===== config.mk =====
export PLATFORM = asap7
export DESIGN_NAME = store_buffer
export DESIGN_NICKNAME = d
export VERILOG_FILES = /design/src/rtl/store_buffer_pkg.sv /design/src/rtl/store_buffer.sv
export SDC_FILE = /design/constraint.sdc
export NUM_CORES = 1
export LEC_CHECK = 0
export ABC_AREA = 1
export BUFFER_PORTS_ARGS = -buffer_cell BUFx2_ASAP7_75t_R
export CORE_MARGIN = 3
export CORE_UTILIZATION = 55
export CORNER = BC
export CTS_CLUSTER_DIAMETER = 5
export CTS_CLUSTER_SIZE = 12
export DETAILED_ROUTE_END_ITERATION = 8
export GPL_ROUTABILITY_DRIVEN = 0
export GPL_TIMING_DRIVEN = 0
export PLACE_DENSITY = 0.75
export SYNTH_ARGS = -nofsm -noshare
export SYNTH_HDL_FRONTEND = slang
export SYNTH_SLANG_ARGS = --single-unit

===== constraint.sdc =====
# times in ps, capacitances in fF
create_clock -name clk -period 1740 [get_ports clk]
set_input_delay 348 -clock clk [delete_from_list [all_inputs] [get_ports clk]]
set_output_delay 348 -clock clk [all_outputs]
set_load 10 [all_outputs]

===== src/rtl/store_buffer_pkg.sv =====
// Shared types and sizing for the post-commit store buffer.
// Entry layout, drain FSM states and depth constants live here.
package store_buffer_pkg;

    localparam int ROB_DEPTH     = 16;
    localparam int SB_DEPTH      = 4;
    localparam int SB_DEPTH_BITS = $clog2(SB_DEPTH);

    localparam int SB_ADDR_WIDTH = 32;
    localparam int SB_DATA_WIDTH = 32;

    typedef struct packed {
        logic [SB_ADDR_WIDTH-1:0] addr;
        logic [SB_DATA_WIDTH-1:0] data;
    } sb_entry_t;

    typedef enum logic [1:0] {
        SB_IDLE,
        SB_REQ,
        SB_WAIT
    } sb_state_t;

endpackage


===== src/rtl/store_buffer.sv =====
// Post-commit store FIFO draining to the D-cache one write at a time; a request is presented the cycle after commit.
// Stalls the ROB when full; forwards the youngest matching store data to loads combinationally.
module store_buffer #(
    parameter int SB_DEPTH   = store_buffer_pkg::SB_DEPTH,
    parameter int ADDR_WIDTH = store_buffer_pkg::SB_ADDR_WIDTH,
    parameter int DATA_WIDTH = store_buffer_pkg::SB_DATA_WIDTH
) (
    input  logic                  clk,
    input  logic                  rst,
    input  logic                  mem_wr_en,
    input  logic [ADDR_WIDTH-1:0] mem_wr_addr,
    input  logic [DATA_WIDTH-1:0] mem_wr_data,
    output logic                  sb_stall,
    output logic                  dc_req_valid,
    output logic [ADDR_WIDTH-1:0] dc_req_addr,
    output logic [DATA_WIDTH-1:0] dc_req_data,
    input  logic                  dc_req_ready,
    input  logic                  dc_wr_done,
    input  logic [ADDR_WIDTH-1:0] ld_lookup_addr,
    output logic                  ld_fwd_hit,
    output logic [DATA_WIDTH-1:0] ld_fwd_data,
    output logic                  sb_empty
);
    import store_buffer_pkg::*;

    localparam int IDX_W = $clog2(SB_DEPTH);
    localparam int PTR_W = IDX_W + 1;

    // Byte-offset bits are masked off so forwarding compares whole words.
    localparam logic [ADDR_WIDTH-1:0] WORD_MASK = ~ADDR_WIDTH'(3);

    sb_entry_t             mem [SB_DEPTH];
    logic [PTR_W-1:0]      wr_ptr, rd_ptr, count;
    logic [IDX_W-1:0]      wr_idx, rd_idx;
    logic                  empty, full, push, pop;
    sb_state_t             state, state_nxt;

    assign wr_idx = wr_ptr[IDX_W-1:0];
    assign rd_idx = rd_ptr[IDX_W-1:0];
    assign count  = wr_ptr - rd_ptr;
    assign empty  = (wr_ptr == rd_ptr);
    assign full   = (wr_idx == rd_idx) && (wr_ptr[PTR_W-1] != rd_ptr[PTR_W-1]);
    assign push   = mem_wr_en && !full;

    assign sb_stall     = full;
    assign sb_empty     = empty && (state == SB_IDLE);
    assign dc_req_valid = (state == SB_REQ);
    assign dc_req_addr  = ADDR_WIDTH'(mem[rd_idx].addr);
    assign dc_req_data  = DATA_WIDTH'(mem[rd_idx].data);

    always_ff @(posedge clk or posedge rst) begin
        if (rst) begin
            wr_ptr <= '0;
            rd_ptr <= '0;
            for (int i = 0; i < SB_DEPTH; i++) begin
                mem[i] <= '0;
            end
        end else begin
            if (push) begin
                mem[wr_idx] <= sb_entry_t'{addr: SB_ADDR_WIDTH'(mem_wr_addr),
                                           data: SB_DATA_WIDTH'(mem_wr_data)};
                wr_ptr      <= wr_ptr + PTR_W'(1);
            end
            if (pop) begin
                rd_ptr <= rd_ptr + PTR_W'(1);
            end
        end
    end

    always_ff @(posedge clk or posedge rst) begin
        if (rst) begin
            state <= SB_IDLE;
        end else begin
            state <= state_nxt;
        end
    end

    // A store accepted this cycle already counts as buffered, so the request goes out next cycle.
    always_comb begin
        state_nxt = state;
        pop       = 1'b0;
        case (state)
            SB_IDLE: begin
                if (!empty || push) begin
                    state_nxt = SB_REQ;
                end
            end
            SB_REQ: begin
                if (dc_req_ready) begin
                    state_nxt = SB_WAIT;
                end
            end
            SB_WAIT: begin
                if (dc_wr_done) begin
                    pop       = 1'b1;
                    state_nxt = ((count > PTR_W'(1)) || push) ? SB_REQ : SB_IDLE;
                end
            end
            default: state_nxt = SB_IDLE;
        endcase
    end

    // Walk oldest to youngest so the youngest match is the one left standing; the incoming store beats all.
    always_comb begin
        logic [IDX_W-1:0]      idx;
        logic [ADDR_WIDTH-1:0] ent_addr;
        ld_fwd_hit  = 1'b0;
        ld_fwd_data = '0;
        idx         = '0;
        ent_addr    = '0;
        for (int k = 0; k < SB_DEPTH; k++) begin
            idx      = rd_idx + IDX_W'(k);
            ent_addr = ADDR_WIDTH'(mem[idx].addr);
            if ((PTR_W'(k) < count) && (((ent_addr ^ ld_lookup_addr) & WORD_MASK) == '0)) begin
                ld_fwd_hit  = 1'b1;
                ld_fwd_data = DATA_WIDTH'(mem[idx].data);
            end
        end
        if (push && (((mem_wr_addr ^ ld_lookup_addr) & WORD_MASK) == '0)) begin
            ld_fwd_hit  = 1'b1;
            ld_fwd_data = mem_wr_data;
        end
    end

endmodule


==> impl_results.html, run 1 <==
<table>
<tr><th>Metric</th><th>Value</th></tr>
<tr><th colspan="2">STA</th></tr>
<tr><td>Worst slew margin</td><td>57.4%</td></tr>
<tr><td>Maximum clock rate</td><td>1.00 GHz</td></tr>
<tr><td>Unrepaired setup endpoints after global routing</td><td>no</td></tr>
<tr><td>Final hold violation count</td><td>0</td></tr>
<tr><td>Max Transition Viols Final</td><td>0</td></tr>
<tr><td>Worst clock skew</td><td>7.71 ps</td></tr>
<tr><td>Final worst path period share</td><td>57.2%</td></tr>
<tr><td>Total negative setup slack</td><td>0 ps</td></tr>
<tr><td>Tightest Pin Transition</td><td>136 ps</td></tr>
<tr><td># setup viols final</td><td>0</td></tr>
<tr><td>Shortest period the worst path allows</td><td>996 ps</td></tr>
<tr><th colspan="2">CTS</th></tr>
<tr><td>Post-cts sizing count</td><td>0</td></tr>
<tr><td>Post CTS Setup Buffer Count</td><td>0</td></tr>
<tr><td>Insertion delay to the later sink of the worst-skew pair</td><td>80 ps</td></tr>
<tr><td>CTS Sinks</td><td>264</td></tr>
<tr><td>Number of H-tree levels</td><td>2</td></tr>
<tr><td>Root buffer cell</td><td>BUFx8_ASAP7_75t_R</td></tr>
<tr><td>Total of hold buffers inserted after clock tree synthesis</td><td>0</td></tr>
<tr><td>Clock slew at the register clock pins of the worst setup and hold paths</td><td>8 ps</td></tr>
<tr><td>Number of buffers on the longest clock path</td><td>3</td></tr>
<tr><td>CTS Buf Count</td><td>55</td></tr>
<tr><td>CTS tree</td><td>built</td></tr>
<tr><th colspan="2">Placement</th></tr>
<tr><td>Sum of net half-perimeters after detailed placement</td><td>11200 µm</td></tr>
<tr><td>Post-DP Area</td><td>447 µm²</td></tr>
<tr><td>Port Buffer Count</td><td>170</td></tr>
<tr><th colspan="2">Cells and area</th></tr>
<tr><td>Share of cells above drive strength 1</td><td>19.1%</td></tr>
<tr><td>Layout overhead on the synthesized area</td><td>13.9%</td></tr>
<tr><td>Filler Cell Count</td><td>4491</td></tr>
<tr><td>Nets@finish</td><td>4264</td></tr>
<tr><td>Count of antenna diodes in the layout</td><td>0</td></tr>
<tr><td>Post-route cell area</td><td>472 µm²</td></tr>
<tr><th colspan="2">Global routing</th></tr>
<tr><td>Via count of the first global-routing pass</td><td>31194</td></tr>
<tr><td>Tot GR Track Use</td><td>15.5%</td></tr>
<tr><td>Maximum number of pins on one net before global-route repair</td><td>58</td></tr>
<tr><td>Global-route wire length before repair</td><td>20600 µm</td></tr>
<tr><td>GRT Residual Overflow</td><td>0</td></tr>
<tr><th colspan="2">Logic synthesis</th></tr>
<tr><td>Synthesized instance count</td><td>3667</td></tr>
<tr><td>Netlist Area Pre-Place</td><td>414 µm²</td></tr>
<tr><td>Synth Flop Type</td><td>DFFASRHQNx1_ASAP7_75t_R</td></tr>
<tr><td>Area fraction of the dominant cell type after synthesis</td><td>24.2%</td></tr>
<tr><td>Flip-flop and latch count after synthesis</td><td>264</td></tr>
<tr><td>Cell types occupying the most area after synthesis</td><td>DFFASRHQNx1_ASAP7_75t_R 24%, NOR2x1_ASAP7_75t_R 15%, NAND2x1_ASAP7_75t_R 14%, AO21x1_ASAP7_75t_R 9.4%, AOI21x1_ASAP7_75t_R 8.3%</td></tr>
<tr><td>Cell taking the most area after synthesis</td><td>DFFASRHQNx1_ASAP7_75t_R</td></tr>
<tr><td>Async SR Flop Fraction</td><td>100%</td></tr>
<tr><td>Post-synth cell types</td><td>37</td></tr>
<tr><td>Top cell types by occurrence after synthesis</td><td>716 x NOR2x1_ASAP7_75t_R, 661 x NAND2x1_ASAP7_75t_R, 446 x AO21x1_ASAP7_75t_R, 308 x INVx1_ASAP7_75t_R, 294 x AOI21x1_ASAP7_75t_R</td></tr>
<tr><td>Syn_area_per_cell</td><td>0.113 µm²</td></tr>
<tr><td>Synth Warn #</td><td>1</td></tr>
<tr><td>Sequential area share after synthesis</td><td>24.2%</td></tr>
<tr><td>Most used standard cell by instance count after synthesis</td><td>NOR2x1_ASAP7_75t_R</td></tr>
<tr><th colspan="2">Flow run</th></tr>
<tr><td>Maximum capacitance violations</td><td>0</td></tr>
<tr><th colspan="2">Pwr</th></tr>
<tr><td>Internal power</td><td>1590 µW</td></tr>
<tr><td>Power share of the clock group</td><td>14.2%</td></tr>
<tr><td>Static leakage power</td><td>0.264 µW</td></tr>
<tr><td>Sequential group share of total power</td><td>14.0%</td></tr>
<tr><td>Sw Ratio</td><td>55.1%</td></tr>
<tr><td>Gate power share</td><td>71.8%</td></tr>
<tr><td>Net switching component of the power</td><td>1950 µW</td></tr>
<tr><td>Maximum resistive drop on vdd</td><td>0.00317 V</td></tr>
<tr><td>Cell Pwr Density</td><td>7510 nW/µm²</td></tr>
<tr><th colspan="2">Floorplan</th></tr>
<tr><td>Starting utilization of the core area</td><td>56.0%</td></tr>
<tr><td>Area inside the core boundary</td><td>739 µm²</td></tr>
<tr><td>Number of standard-cell rows in the floorplan</td><td>100</td></tr>
<tr><td>Die ar.</td><td>1120 µm²</td></tr>
<tr><td>Die extent in x</td><td>33.4 µm</td></tr>
<tr><td>Overall die height</td><td>33.4 µm</td></tr>
<tr><td>Number of top-level design ports</td><td>201</td></tr>
<tr><th colspan="2">Detailed routing</th></tr>
<tr><td>First-iteration detailed-routing DRC count</td><td>680</td></tr>
<tr><td>Wire length reported by the detailed router</td><td>15000 µm</td></tr>
<tr><td>WL/cell</td><td>3.37 µm</td></tr>
<tr><td>Drc violations</td><td>0</td></tr>
<tr><td>Routed vias</td><td>36000</td></tr>
<tr><td>Via/cell ratio</td><td>8.08</td></tr>
<tr><td>Final antenna-violating net count</td><td>0</td></tr>
<tr><td>Count of TritonRoute iterations in the first routing pass</td><td>4</td></tr>
<tr><th colspan="2">Worst setup path</th></tr>
<tr><td>Endpoint kind of the worst setup timing path</td><td>output pin</td></tr>
<tr><td>Crit start category</td><td>input pin</td></tr>
<tr><td>Crit Path Category</td><td>input pin to output pin</td></tr>
<tr><td>Endpoint required time on the critical path</td><td>1392 ps</td></tr>
<tr><td>Largest fanout on the critical path</td><td>10</td></tr>
<tr><td>Data arrival at the endpoint of the critical path</td><td>648 ps</td></tr>
<tr><th colspan="2">Run status</th></tr>
<tr><td>Result of the run</td><td>finished clean</td></tr>
<tr><th colspan="2">Min path</th></tr>
<tr><td>Type of the most critical hold path</td><td>flip-flop to flip-flop</td></tr>
</table>
[cell families (layout without fill, tap and decap cells)]
logic type,after synthesis,count (layout),synth area share (%)
xor+xnor,41,41,1.59
other cells,1,264,0.0106
fa+ha+maj,1,1,0.0493
compound gates,1131,1131,28.5
simple gates,1651,1651,37.2
buf+inv,578,855,8.44
flops,264,264,24.2
[final timing paths]
check / from / slack [ps] / cells after the start / end
max: ld_lookup_addr[26] / 744 / 12 / ld_fwd_data[4]
min: mem[97] / 48 / 2 / mem[97]
max reg2reg: rd_ptr[0] / 1365 / 12 / state[0]
min reg2reg: mem[97] / 48 / 2 / mem[97]
max in group asynchronous: rst / 1302 / 5 / mem[154]
min in group asynchronous: rst / 281 / 2 / mem[71]
[layer usage]
metal	wire (µm)	vias to the layer above	GRT usage [%]
M1	-	12493	-
M2	4100	19347	30.1
M3	7070	3458	31.4
M4	2680	642	7.54
M5	1100	44	6.88
M6	44	16	0.124
M7	22	-	0.174
[layout by cell type (no fill, tap or decap), types with 3 or more instances in the layout]
cell,netlist,routed
BUFx4f_ASAP7_75t_R,8,8
BUFx3_ASAP7_75t_R,60,60
OR2x2_ASAP7_75t_R,33,33
AND4x1_ASAP7_75t_R,3,3
CKINVDCx6p67_ASAP7_75t_R,0,3
AND2x2_ASAP7_75t_R,94,94
AOI22x1_ASAP7_75t_R,5,5
INVx5_ASAP7_75t_R,0,10
BUFx16f_ASAP7_75t_R,0,57
INVx3_ASAP7_75t_R,1,8
AOI21x1_ASAP7_75t_R,294,294
TIEHIx1_ASAP7_75t_R,1,264
AO22x1_ASAP7_75t_R,3,3
XNOR2x2_ASAP7_75t_R,12,12
NAND2x1_ASAP7_75t_R,661,661
BUFx2_ASAP7_75t_R,192,365
AND3x1_ASAP7_75t_R,7,7
BUFx8_ASAP7_75t_R,0,12
AO21x1_ASAP7_75t_R,446,446
BUFx6f_ASAP7_75t_R,7,7
NOR2x2_ASAP7_75t_R,4,4
OA21x2_ASAP7_75t_R,83,83
NOR2x1_ASAP7_75t_R,716,716
NOR3x1_ASAP7_75t_R,5,5
NAND3x1_ASAP7_75t_R,121,121
INVx1_ASAP7_75t_R,308,307
CKINVDCx5p33_ASAP7_75t_R,0,3
AO221x1_ASAP7_75t_R,4,4
XOR2x2_ASAP7_75t_R,29,29
INVx4_ASAP7_75t_R,0,7
BUFx12_ASAP7_75t_R,0,5
DFFASRHQNx1_ASAP7_75t_R,264,264
OAI21x1_ASAP7_75t_R,291,291
[flip-flops by register name, indices dropped and copies added, names as in the netlist]
signal,cells
wr_ptr,3
mem,256
rd_ptr,3
state,2
[per-stage QoR]
stage | hold WS, ps | std cells | setup WS (ps) | util, % | power, µW
after floorplan | 46.1 | 3930 | 813 | - | 2580
after global placement | 47.2 | 4351 | 700 | 60.3 | 2980
after detailed placement | 47.2 | 4356 | 745 | 60.5 | 2990
after CTS | 47.9 | 4458 | 745 | 63.8 | 3500
after global routing | 49.5 | 4458 | 736 | 63.8 | 3610
final | 48.0 | 4458 | 744 | 63.8 | 3540
[worst max-delay path: stages]
cell and delay (ps):
BUFx2_ASAP7_75t_R 20, INVx1_ASAP7_75t_R 33, AO22x1_ASAP7_75t_R 39, AO221x1_ASAP7_75t_R 25, OR4x1_ASAP7_75t_R 30, NOR2x1_ASAP7_75t_R 12, NAND2x1_ASAP7_75t_R 14, BUFx2_ASAP7_75t_R 27
BUFx2_ASAP7_75t_R 29, OR2x2_ASAP7_75t_R 24, OAI21x1_ASAP7_75t_R 7, BUFx2_ASAP7_75t_R 28
[final cells by class]
class | count | area [µm²] | area share [%]
clock buffers | 72 | 20.2 | 4.27
tie cells | 264 | 11.5 | 2.45
flip-flops and latches | 264 | 100 | 21.2
clock inverters | 30 | 4.52 | 0.958
well taps | 251 | 7.32 | 1.55
inverters | 309 | 13.6 | 2.88
multi-input cells | 2824 | 279 | 59.2
repair buffers | 175 | 14.0 | 2.97
plain buffers | 269 | 21.4 | 4.54
[power by group through the flow]
stage	Sequential [µW]	Clock, µW	Combinational (µW)
after global routing	503	513	2590
after CTS	495	502	2500
after global placement	505	0	2480
after floorplan	488	0	2090
after detailed placement	497	0	2490
final	498	502	2540
No activity file was read; power rests on OpenSTA's default activity.
==> run 2, diff against run 1 <==
- PLACE_DENSITY: 0.75 -> 0.78
- clock period: 1740 -> 830 ps (I/O delays scaled with it)
==> run 2 against run 1 <==
Compared with the run above:
- die area is the same
- largest cell class unchanged
- highest routed layer unchanged
- largest power group unchanged
- global-route usage shrank 0.11 points
- clock power increased by 110%
- first-iteration DRC count is 16% lower
- non-clock buffer count is the same
==> impl_results.html, run 2 (synthesis results as in run 1) <==
<table>
<tr><th>Metric</th><th>Value</th></tr>
<tr><th colspan="2">Run status</th></tr>
<tr><td>Result of the run</td><td>finished clean</td></tr>
<tr><th colspan="2">Pwr</th></tr>
<tr><td>Gate power share</td><td>71.6% (-0.2 points)</td></tr>
<tr><td>Sw Ratio</td><td>55.1% (about the same)</td></tr>
<tr><td>Static leakage power</td><td>0.265 µW (+0.19%)</td></tr>
<tr><td>Cell Pwr Density</td><td>15800 nW/µm² (+110%)</td></tr>
<tr><td>Net switching component of the power</td><td>4100 µW (+110%)</td></tr>
<tr><td>Internal power</td><td>3340 µW (+110%)</td></tr>
<tr><td>Sequential group share of total power</td><td>14.0% (about the same)</td></tr>
<tr><td>Power share of the clock group</td><td>14.4% (+0.2 points)</td></tr>
<tr><td>Maximum resistive drop on vdd</td><td>0.00643 V (+100%)</td></tr>
<tr><td>Pwr Total</td><td>7440 µW (+110%)</td></tr>
<tr><th colspan="2">STA</th></tr>
<tr><td>Tightest Pin Transition</td><td>145 ps (+8.73 ps)</td></tr>
<tr><td>Unrepaired setup endpoints after global routing</td><td>no</td></tr>
<tr><td>Max Transition Viols Final</td><td>0 (unchanged)</td></tr>
<tr><td>Final worst path period share</td><td>93.3%</td></tr>
<tr><td>Worst slew margin</td><td>54.7% (-2.7 points)</td></tr>
<tr><td>Shortest period the worst path allows</td><td>774 ps</td></tr>
<tr><td>Total negative setup slack</td><td>0 ps (unchanged)</td></tr>
<tr><td>Worst clock skew</td><td>8.50 ps (+0.784 ps)</td></tr>
<tr><td># setup viols final</td><td>0 (unchanged)</td></tr>
<tr><td>Maximum clock rate</td><td>1.29 GHz</td></tr>
<tr><td>Worst Hold Margin</td><td>48.3 ps (+0.267 ps)</td></tr>
<tr><td>Final hold violation count</td><td>0 (unchanged)</td></tr>
<tr><th colspan="2">Worst setup path</th></tr>
<tr><td>Bufs and invs on worst path</td><td>10 (+5)</td></tr>
<tr><td>Largest fanout on the critical path</td><td>10 (unchanged)</td></tr>
<tr><td>Crit Path Category</td><td>flip-flop to output pin</td></tr>
<tr><td>Critical path cell sequence</td><td>BUFx6f, BUFx6f, BUFx3, BUFx2, BUFx2, BUFx2, NOR2x1, FAx1, INVx1, OAI21x1, OAI21x1, NOR2x1, NAND2x1, NOR2x1, NAND2x1, INVx1, NAND2x2, BUFx2, NAND2x1, AOI21x1, OAI21x1, BUFx2</td></tr>
<tr><td>Cell with the largest stage delay on the worst path</td><td>FAx1_ASAP7_75t_R</td></tr>
<tr><td>Category of cells accounting for the largest share of critical-path delay</td><td>buffers and inverters</td></tr>
<tr><td>Endpoint kind of the worst setup timing path</td><td>output pin</td></tr>
<tr><td>Peak per-stage delay on the critical path</td><td>53 ps (+14 ps)</td></tr>
<tr><td>Data arrival at the endpoint of the critical path</td><td>608 ps (-40 ps)</td></tr>
<tr><td>Crit start category</td><td>flip-flop</td></tr>
<tr><td>Most used cell, CP</td><td>BUFx2_ASAP7_75t_R</td></tr>
<tr><td>Endpoint required time on the critical path</td><td>664 ps (-728 ps)</td></tr>
<tr><th colspan="2">Cells and area</th></tr>
<tr><td>Nets@finish</td><td>4266 (+0.047%)</td></tr>
<tr><td>Top library cells by usage in the layout, fill and taps aside</td><td>716 x NOR2x1_ASAP7_75t_R, 661 x NAND2x1_ASAP7_75t_R, 446 x AO21x1_ASAP7_75t_R, 363 x BUFx2_ASAP7_75t_R, 307 x INVx1_ASAP7_75t_R</td></tr>
<tr><td>Max reg flops</td><td>256 (unchanged)</td></tr>
<tr><td>Register containing the most flip-flops in the final layout</td><td>mem</td></tr>
<tr><td>Share of cells above drive strength 1</td><td>19.2% (+0.12 points)</td></tr>
<tr><td>Largest registers ranked by flip-flop count</td><td>mem: 256 flops, rd_ptr: 3 flops, wr_ptr: 3 flops</td></tr>
<tr><td>Count of antenna diodes in the layout</td><td>0 (unchanged)</td></tr>
<tr><td>Count of placed standard cells in the final layout, fillers left out</td><td>4464 (+0.13%)</td></tr>
<tr><td>Layout Utilization</td><td>63.9% (+0.069 points)</td></tr>
<tr><td>Layout overhead on the synthesized area</td><td>14.0%</td></tr>
<tr><td>Commonest non-fill, non-tap cell in the layout</td><td>NOR2x1_ASAP7_75t_R</td></tr>
<tr><th colspan="2">CTS</th></tr>
<tr><td>CTS Buf Count</td><td>57 (+3.6%)</td></tr>
<tr><td>Number of buffers on the longest clock path</td><td>3 (unchanged)</td></tr>
<tr><td>Post-cts sizing count</td><td>0 (unchanged)</td></tr>
<tr><td>Clock slew at the register clock pins of the worst setup and hold paths</td><td>9 ps (about the same)</td></tr>
<tr><td>CTS Sinks</td><td>264 (unchanged)</td></tr>
<tr><td>Post CTS Setup Buffer Count</td><td>0 (unchanged)</td></tr>
<tr><td>Insertion delay to the later sink of the worst-skew pair</td><td>81 ps (about the same)</td></tr>
<tr><td>Number of H-tree levels</td><td>2 (unchanged)</td></tr>
<tr><td>Total of hold buffers inserted after clock tree synthesis</td><td>0 (unchanged)</td></tr>
<tr><td>Root buffer cell</td><td>BUFx8_ASAP7_75t_R</td></tr>
<tr><td>CTS tree</td><td>built</td></tr>
<tr><th colspan="2">Detailed routing</th></tr>
<tr><td>WL/cell</td><td>3.34 µm (-0.90%)</td></tr>
<tr><td>Wire length reported by the detailed router</td><td>14900 µm (-0.77%)</td></tr>
<tr><td>Routed vias</td><td>36129 (+0.36%)</td></tr>
<tr><td>Drc violations</td><td>0 (unchanged)</td></tr>
<tr><td>Via/cell ratio</td><td>8.09 (+0.22%)</td></tr>
<tr><td>First-iteration detailed-routing DRC count</td><td>573 (-16%)</td></tr>
<tr><td>Final antenna-violating net count</td><td>0 (unchanged)</td></tr>
<tr><td>Count of TritonRoute iterations in the first routing pass</td><td>4 (unchanged)</td></tr>
<tr><th colspan="2">Floorplan</th></tr>
<tr><td>Die ar.</td><td>1120 µm² (unchanged)</td></tr>
<tr><td>Number of standard-cell rows in the floorplan</td><td>100 (unchanged)</td></tr>
<tr><td>Overall die height</td><td>33.4 µm (unchanged)</td></tr>
<tr><td>Area inside the core boundary</td><td>739 µm² (unchanged)</td></tr>
<tr><td>Die extent in x</td><td>33.4 µm (unchanged)</td></tr>
<tr><td>Number of top-level design ports</td><td>201 (unchanged)</td></tr>
<tr><td>Starting utilization of the core area</td><td>56.0% (unchanged)</td></tr>
<tr><th colspan="2">Global routing</th></tr>
<tr><td>Tot GR Track Use</td><td>15.4% (-0.11 points)</td></tr>
<tr><td>Global-route wire length before repair</td><td>20500 µm (-0.46%)</td></tr>
<tr><td>M2 track utilization from global routing</td><td>30.0% (-0.056 points)</td></tr>
<tr><td>GR Util M4</td><td>7.20% (-0.34 points)</td></tr>
<tr><td>GRT Residual Overflow</td><td>0 (unchanged)</td></tr>
<tr><td>Via count of the first global-routing pass</td><td>31276 (+0.26%)</td></tr>
<tr><td>M3 track utilization from global routing</td><td>31.3% (-0.17 points)</td></tr>
<tr><td>Maximum number of pins on one net before global-route repair</td><td>56 (-3.4%)</td></tr>
<tr><td>Busiest metal layer after global routing</td><td>M3</td></tr>
<tr><th colspan="2">Min path</th></tr>
<tr><td>Type of the most critical hold path</td><td>flip-flop to flip-flop</td></tr>
<tr><th colspan="2">Placement</th></tr>
<tr><td>Port Buffer Count</td><td>170 (unchanged)</td></tr>
<tr><td>DP Cell Count</td><td>4356 (unchanged)</td></tr>
<tr><td>Sum of net half-perimeters after detailed placement</td><td>11100 µm (-0.72%)</td></tr>
<tr><th colspan="2">Flow run</th></tr>
<tr><td>Maximum capacitance violations</td><td>0 (unchanged)</td></tr>
</table>
-- run 2: cell count changes in the layout (fill, tap and decap cells not counted) --
cell,before,now
INVx3_ASAP7_75t_R,8,13
BUFx8_ASAP7_75t_R,12,9
CKINVDCx6p67_ASAP7_75t_R,3,0
BUFx12_ASAP7_75t_R,5,7
BUFx2_ASAP7_75t_R,365,363
CKINVDCx12_ASAP7_75t_R,0,2
CKINVDCx5p33_ASAP7_75t_R,3,5
INVx5_ASAP7_75t_R,10,12
CKINVDCx16_ASAP7_75t_R,1,0
INVx4_ASAP7_75t_R,7,8
INVx8_ASAP7_75t_R,0,1
-- run 2: worst paths after layout --
| kind | start | endpoint | slack [ps] | cells after the start |
|---|---|---|---|---|
| min in group asynchronous | rst | mem[183] | 95 | 2 |
| hold / removal | mem[96] | mem[96] | 48 | 2 |
| hold reg to reg | mem[96] | mem[96] | 48 | 2 |
| setup reg to reg | rd_ptr[0] | state[0] | 457 | 12 |
| setup / recovery | rd_ptr[0] | ld_fwd_data[29] | 56 | 22 |
| max in group asynchronous | rst | mem[34] | 589 | 4 |
-- run 2: metrics by stage --
stage	instance area, µm²	setup WS (ps)
2_1_floorplan	426	161
3_3_place_gp	445	-20.9
3_5_place_dp	447	157
4_1_cts	472	67.9
5_1_grt	472	45.7
6_report	472	56.0
-- run 2: power groups by stage --
stage,Clock [µW],Sequential [µW],Combinational [µW]
global route,1100,1050,5420
detailed placement,0,1040,5220
floorplan,0,1020,4380
global placement,0,1060,5180
finish,1070,1040,5330
CTS,1070,1040,5230
-- run 2: layout make-up --
| type | count | area, µm² |
|---|---|---|
| buffer | 269 | 21.4 |
| clock buffer | 69 | 20.0 |
| clock inverter | 39 | 5.23 |
| fill | 4255 | 267 |
| inverter | 309 | 13.6 |
| multi-input combinational | 2824 | 279 |
| sequential | 264 | 100 |
| tap | 251 | 7.32 |
| tie | 264 | 11.5 |
| timing repair buffer | 175 | 14.0 |
-- run 2: worst reg2reg max path, stage by stage, from the launching register on --
cell                     delay [ps]
DFFASRHQNx1_ASAP7_75t_R          41
BUFx6f_ASAP7_75t_R               18
BUFx6f_ASAP7_75t_R               20
BUFx3_ASAP7_75t_R                28
BUFx2_ASAP7_75t_R                38
BUFx2_ASAP7_75t_R                33
BUFx2_ASAP7_75t_R                31
NOR2x1_ASAP7_75t_R               19
FAx1_ASAP7_75t_R                 53
INVx1_ASAP7_75t_R                16
OAI21x1_ASAP7_75t_R              21
OR3x1_ASAP7_75t_R                25
AO32x1_ASAP7_75t_R               23
-- run 2: layer usage --
layer  part of all wire, %  vias up  wire length (µm)
M1                       -    12501                 -
M2                      27    19198              3970
M3                      47     3729              7010
M4                      18      641              2740
M5                     7.4       56              1110
M6                    0.51        4                76
M7                  0.0067        -                 1
==> run 3, diff against run 2 <==
- ABC_AREA: 1 -> default
- PLACE_DENSITY: 0.78 -> 0.79
==> run 3 against run 2 <==
Compared with the run above:
- non-clock buffer count is 8 lower
- sequential power grew 6%
- critical path depth is 4 lower
- cell count is 24% lower
- global-route usage fell by 0.52 points
- combinational power fell by 26%
- die area decreased by 16%
- clock-buffer cell count decreased by 14
- synthesized cell count is 27% lower
- synthesized area shrank 19%
==> impl_results.html, run 3 <==
<table>
<tr><th>Metric</th><th>Value</th></tr>
<tr><th colspan="2">Logic synthesis</th></tr>
<tr><td>Synth Flop Type</td><td>DFFASRHQNx1_ASAP7_75t_R</td></tr>
<tr><td>Syn_area_per_cell</td><td>0.125 µm² (+11%)</td></tr>
<tr><td>Cell types occupying the most area after synthesis</td><td>DFFASRHQNx1_ASAP7_75t_R 30%, OA21x2_ASAP7_75t_R 12%, NAND2x1_ASAP7_75t_R 11%, OA211x2_ASAP7_75t_R 9.8%, AO21x1_ASAP7_75t_R 6.8%</td></tr>
<tr><td>Most used standard cell by instance count after synthesis</td><td>NAND2x1_ASAP7_75t_R</td></tr>
<tr><td>Synthesized instance count</td><td>2678 (-27%)</td></tr>
<tr><td>Sequential area share after synthesis</td><td>29.9% (+5.8 points)</td></tr>
<tr><td>Async SR Flop Fraction</td><td>100% (unchanged)</td></tr>
<tr><td>Dominant combinational cell family by area after synthesis</td><td>compound AO/OA/AOI/OAI gates</td></tr>
<tr><td>Post-synthesis share of cell area spent on and, or, nand and nor gates</td><td>19.7% (-17 points)</td></tr>
<tr><td>Top cell types by occurrence after synthesis</td><td>404 x NAND2x1_ASAP7_75t_R, 385 x OA21x2_ASAP7_75t_R, 280 x OA211x2_ASAP7_75t_R, 264 x DFFASRHQNx1_ASAP7_75t_R, 260 x AO21x1_ASAP7_75t_R</td></tr>
<tr><td>Synth Warn #</td><td>1 (unchanged)</td></tr>
<tr><td>Post-synth cell types</td><td>43 (+16%)</td></tr>
<tr><td>Post-synthesis adder-cell area fraction</td><td>0.0611% (+0.012 points)</td></tr>
<tr><td>Netlist Area Pre-Place</td><td>334 µm² (-19%)</td></tr>
<tr><td>Parity-gate share of the synthesized area counting xor and xnor cells</td><td>5.23% (+3.6 points)</td></tr>
<tr><td>Area fraction of the dominant cell type after synthesis</td><td>29.9% (+5.8 points)</td></tr>
<tr><td>Cell taking the most area after synthesis</td><td>DFFASRHQNx1_ASAP7_75t_R</td></tr>
<tr><td>Flip-flop and latch count after synthesis</td><td>264 (unchanged)</td></tr>
<tr><td>Compound-Gate Fraction of Synth Area</td><td>36.5% (+7.9 points)</td></tr>
<tr><th colspan="2">Cells and area</th></tr>
<tr><td>Filler Cell Count</td><td>3192 (-25%)</td></tr>
<tr><td>Largest registers ranked by flip-flop count</td><td>mem: 256 flops, rd_ptr: 3 flops, wr_ptr: 3 flops</td></tr>
<tr><td>Commonest non-fill, non-tap cell in the layout</td><td>BUFx2_ASAP7_75t_R</td></tr>
<tr><td>Post-route cell area</td><td>388 µm² (-18%)</td></tr>
<tr><td>Area occupied by registers</td><td>100 µm² (unchanged)</td></tr>
<tr><td>Count of antenna diodes in the layout</td><td>0 (unchanged)</td></tr>
<tr><td>Register containing the most flip-flops in the final layout</td><td>mem</td></tr>
<tr><td>Share of cells above drive strength 1</td><td>44.8% (+26 points)</td></tr>
<tr><td>Nets@finish</td><td>3279 (-23%)</td></tr>
<tr><td>Max reg flops</td><td>256 (unchanged)</td></tr>
<tr><td>Layout overhead on the synthesized area</td><td>16.1%</td></tr>
<tr><td>Area occupied by multi-input gates</td><td>206 µm² (-26%)</td></tr>
<tr><td>Top library cells by usage in the layout, fill and taps aside</td><td>406 x BUFx2_ASAP7_75t_R, 404 x NAND2x1_ASAP7_75t_R, 385 x OA21x2_ASAP7_75t_R, 280 x OA211x2_ASAP7_75t_R</td></tr>
<tr><th colspan="2">CTS</th></tr>
<tr><td>Clock slew at the register clock pins of the worst setup and hold paths</td><td>9 ps (about the same)</td></tr>
<tr><td>Root buffer cell</td><td>BUFx8_ASAP7_75t_R</td></tr>
<tr><td>Post CTS Setup Buffer Count</td><td>0 (unchanged)</td></tr>
<tr><td>CTS Buf Count</td><td>49 (-14%)</td></tr>
<tr><td>Number of buffers on the longest clock path</td><td>3 (unchanged)</td></tr>
<tr><td>CTS tree</td><td>built</td></tr>
<tr><td>Number of H-tree levels</td><td>2 (unchanged)</td></tr>
<tr><td>Post-cts sizing count</td><td>0 (unchanged)</td></tr>
<tr><td>Total of hold buffers inserted after clock tree synthesis</td><td>0 (unchanged)</td></tr>
<tr><td>Insertion delay to the later sink of the worst-skew pair</td><td>78 ps (-3 ps)</td></tr>
<tr><td>CTS Sinks</td><td>264 (unchanged)</td></tr>
<tr><th colspan="2">Placement</th></tr>
<tr><td>Worst-case setup slack after placement</td><td>121 ps (-36.1 ps)</td></tr>
<tr><td>Post-DP Area</td><td>366 µm² (-18%)</td></tr>
<tr><td>Sum of net half-perimeters after detailed placement</td><td>9310 µm (-16%)</td></tr>
<tr><td>Port Buffer Count</td><td>181 (+6.5%)</td></tr>
<tr><th colspan="2">Detailed routing</th></tr>
<tr><td>Wire length reported by the detailed router</td><td>12200 µm (-18%)</td></tr>
<tr><td>Drc violations</td><td>0 (unchanged)</td></tr>
<tr><td>Via/cell ratio</td><td>9.18 (+13%)</td></tr>
<tr><td>Count of TritonRoute iterations in the first routing pass</td><td>5 (+1)</td></tr>
<tr><td>Final antenna-violating net count</td><td>0 (unchanged)</td></tr>
<tr><td>WL/cell</td><td>3.60 µm (+7.8%)</td></tr>
<tr><td>First-iteration detailed-routing DRC count</td><td>1136 (+98%)</td></tr>
<tr><td>Routed vias</td><td>31190 (-14%)</td></tr>
<tr><th colspan="2">Worst setup path</th></tr>
<tr><td>Crit Path Category</td><td>flip-flop to output pin</td></tr>
<tr><td>Endpoint kind of the worst setup timing path</td><td>output pin</td></tr>
<tr><td>Largest fanout on the critical path</td><td>10 (unchanged)</td></tr>
<tr><td>Worst flop-to-flop path startpoint</td><td>rd_ptr[0]</td></tr>
<tr><td>Worst-case register-to-register setup slack</td><td>393 ps (-64 ps)</td></tr>
<tr><td>Category of cells accounting for the largest share of critical-path delay</td><td>buffers and inverters</td></tr>
<tr><td>Cells on worst reg2reg path</td><td>14 (+2)</td></tr>
<tr><td>Data arrival at the endpoint of the critical path</td><td>648 ps (+40 ps)</td></tr>
<tr><td>Critical path cell sequence</td><td>INVx1, BUFx2, BUFx2, BUFx2, BUFx2, BUFx2, BUFx2, AND2x2, FAx1, XNOR2x2, OA222x2, NAND3x1, OR4x1, OR5x1, BUFx3, AO221x1, AO221x1, BUFx2</td></tr>
<tr><td>Endpoint required time on the critical path</td><td>664 ps (about the same)</td></tr>
<tr><td>Worst R2R End</td><td>state[0]</td></tr>
<tr><td>Peak per-stage delay on the critical path</td><td>54 ps (about the same)</td></tr>
<tr><td>Crit start category</td><td>flip-flop</td></tr>
<tr><td>Bufs and invs on worst path</td><td>9 (-1)</td></tr>
<tr><td>Cell with the largest stage delay on the worst path</td><td>DFFASRHQNx1_ASAP7_75t_R</td></tr>
<tr><td>Most used cell, CP</td><td>BUFx2_ASAP7_75t_R</td></tr>
<tr><th colspan="2">STA</th></tr>
<tr><td>Max Transition Viols Final</td><td>0 (unchanged)</td></tr>
<tr><td>Total negative setup slack</td><td>0 ps (unchanged)</td></tr>
<tr><td># setup viols final</td><td>0 (unchanged)</td></tr>
<tr><td>Final worst path period share</td><td>98.1% (+4.8 points)</td></tr>
<tr><td>Post-route setup slack</td><td>15.8 ps (-40.2 ps)</td></tr>
<tr><td>Maximum clock rate</td><td>1.23 GHz (-4.9%)</td></tr>
<tr><td>Unrepaired setup endpoints after global routing</td><td>no</td></tr>
<tr><td>Shortest period the worst path allows</td><td>814 ps (+40.2 ps)</td></tr>
<tr><td>Worst slew margin</td><td>55.0% (+0.26 points)</td></tr>
<tr><td>Tightest Pin Transition</td><td>144 ps (-0.839 ps)</td></tr>
<tr><td>Worst clock skew</td><td>8.67 ps (+0.174 ps)</td></tr>
<tr><td>Final hold violation count</td><td>0 (unchanged)</td></tr>
<tr><th colspan="2">Floorplan</th></tr>
<tr><td>Die ar.</td><td>940 µm² (-16%)</td></tr>
<tr><td>Number of top-level design ports</td><td>201 (unchanged)</td></tr>
<tr><td>Die extent in x</td><td>30.7 µm (-8.3%)</td></tr>
<tr><td>Area inside the core boundary</td><td>598 µm² (-19%)</td></tr>
<tr><td>Number of standard-cell rows in the floorplan</td><td>90 (-10%)</td></tr>
<tr><td>Starting utilization of the core area</td><td>55.9% (-0.15 points)</td></tr>
<tr><td>Overall die height</td><td>30.7 µm (-8.3%)</td></tr>
<tr><th colspan="2">Global routing</th></tr>
<tr><td>Via count of the first global-routing pass</td><td>27745 (-11%)</td></tr>
<tr><td>Global-route wire length before repair</td><td>17100 µm (-16%)</td></tr>
<tr><td>GRT Residual Overflow</td><td>0 (unchanged)</td></tr>
<tr><td>Tot GR Track Use</td><td>14.9% (-0.52 points)</td></tr>
<tr><td>Maximum number of pins on one net before global-route repair</td><td>63 (+13%)</td></tr>
<tr><th colspan="2">Min path</th></tr>
<tr><td>Type of the most critical hold path</td><td>flip-flop to flip-flop</td></tr>
<tr><td>Destination of the worst hold path</td><td>mem[97]</td></tr>
<tr><td>Worst hold stages</td><td>2 (unchanged)</td></tr>
<tr><td>Worst min-delay path startpoint</td><td>mem[97]</td></tr>
<tr><th colspan="2">Pwr</th></tr>
<tr><td>Maximum resistive drop on vdd</td><td>0.00414 V (-36%)</td></tr>
<tr><td>Static leakage power</td><td>0.227 µW (-14%)</td></tr>
<tr><td>Cell Pwr Density</td><td>15300 nW/µm² (-2.9%)</td></tr>
<tr><th colspan="2">Run status</th></tr>
<tr><td>Result of the run</td><td>finished clean</td></tr>
<tr><th colspan="2">Flow run</th></tr>
<tr><td>Maximum capacitance violations</td><td>0 (unchanged)</td></tr>
</table>
## run 3: cell types whose count changed in the layout (fill, tap and decap cells not counted), moves of 116 or more
| cell | change |
|---|---|
| NAND3x1_ASAP7_75t_R | -116 |
| NAND2x1_ASAP7_75t_R | -257 |
| AO21x1_ASAP7_75t_R | -186 |
| OAI21x1_ASAP7_75t_R | -253 |
| AOI21x1_ASAP7_75t_R | -250 |
| OA211x2_ASAP7_75t_R | +280 |
| OA21x2_ASAP7_75t_R | +302 |
| NOR2x1_ASAP7_75t_R | -695 |
## run 3: kinds of logic (layout without fill, tap and decap cells)
| group | Yosys count | count (layout) |
|---|---|---|
| adder cells (fa/ha/maj) | 1 | 1 |
| buffers and inverters | 457 | 734 |
| AO/OA/AOI/OAI | 1125 | 1125 |
| XOR/XNOR | 109 | 109 |
| other | 1 | 264 |
| flip-flops | 264 | 264 |
| AND/OR/NAND/NOR | 721 | 721 |
## run 3: layer usage
metal	wire length [µm]	GRT usage (%)
M2	3120	28.1
M3	5680	30.1
M4	2250	6.67
M5	1030	7.62
M6	76	0.188
M7	76	0.843
## run 3: power breakdown
part	internal, µW	switching (µW)
Clock	588	335
Combinational	1760	2160
Sequential	850	249
## run 3: cell type report
type,instances,area share [%]
Buffer,251,5.04
Clock buffer,55,4.15
Clock inverter,37,1.69
Inverter,206,2.34
Multi-Input combinational cell,1956,52.9
Sequential cell,264,25.8
Tap cell,180,1.35
Tie cell,264,2.97
Timing Repair Buffer,185,3.73
## run 3: how the worst max path moves through the flow
| stage | start | end | slack (ps) | cells past startpoint |
|---|---|---|---|---|
| after global routing | rd_ptr[0] | ld_fwd_data[29] | 11 | 18 |
| after detailed placement | rd_ptr[0] | ld_fwd_data[29] | 121 | 18 |
| after global placement | rst | mem[36] | 3 | 2 |
| after floorplan | rst | mem[0] | 161 | 1 |
| after CTS | rd_ptr[0] | ld_fwd_data[29] | 32 | 18 |
| final | rd_ptr[0] | ld_fwd_data[29] | 16 | 18 |
## run 3: tightest hold or removal path, delay by kind of cell, from the launching register on
family | cells | cell delay (ps)
flops | 1 | 41
compound gates | 1 | 12
simple gates | 1 | 7
## run 3: per-stage QoR
stage / instances / utilization [%] / hold WS (ps) / power [µW]
2_1_floorplan: 2941 / - / 45.8 / 4290
3_3_place_gp: 3302 / 60.9 / 46.7 / 4910
3_5_place_dp: 3306 / 61.1 / 47.2 / 4930
4_1_cts: 3398 / 64.9 / 47.8 / 5860
5_1_grt: 3398 / 64.9 / 49.0 / 6030
6_report: 3398 / 64.9 / 48.1 / 5940
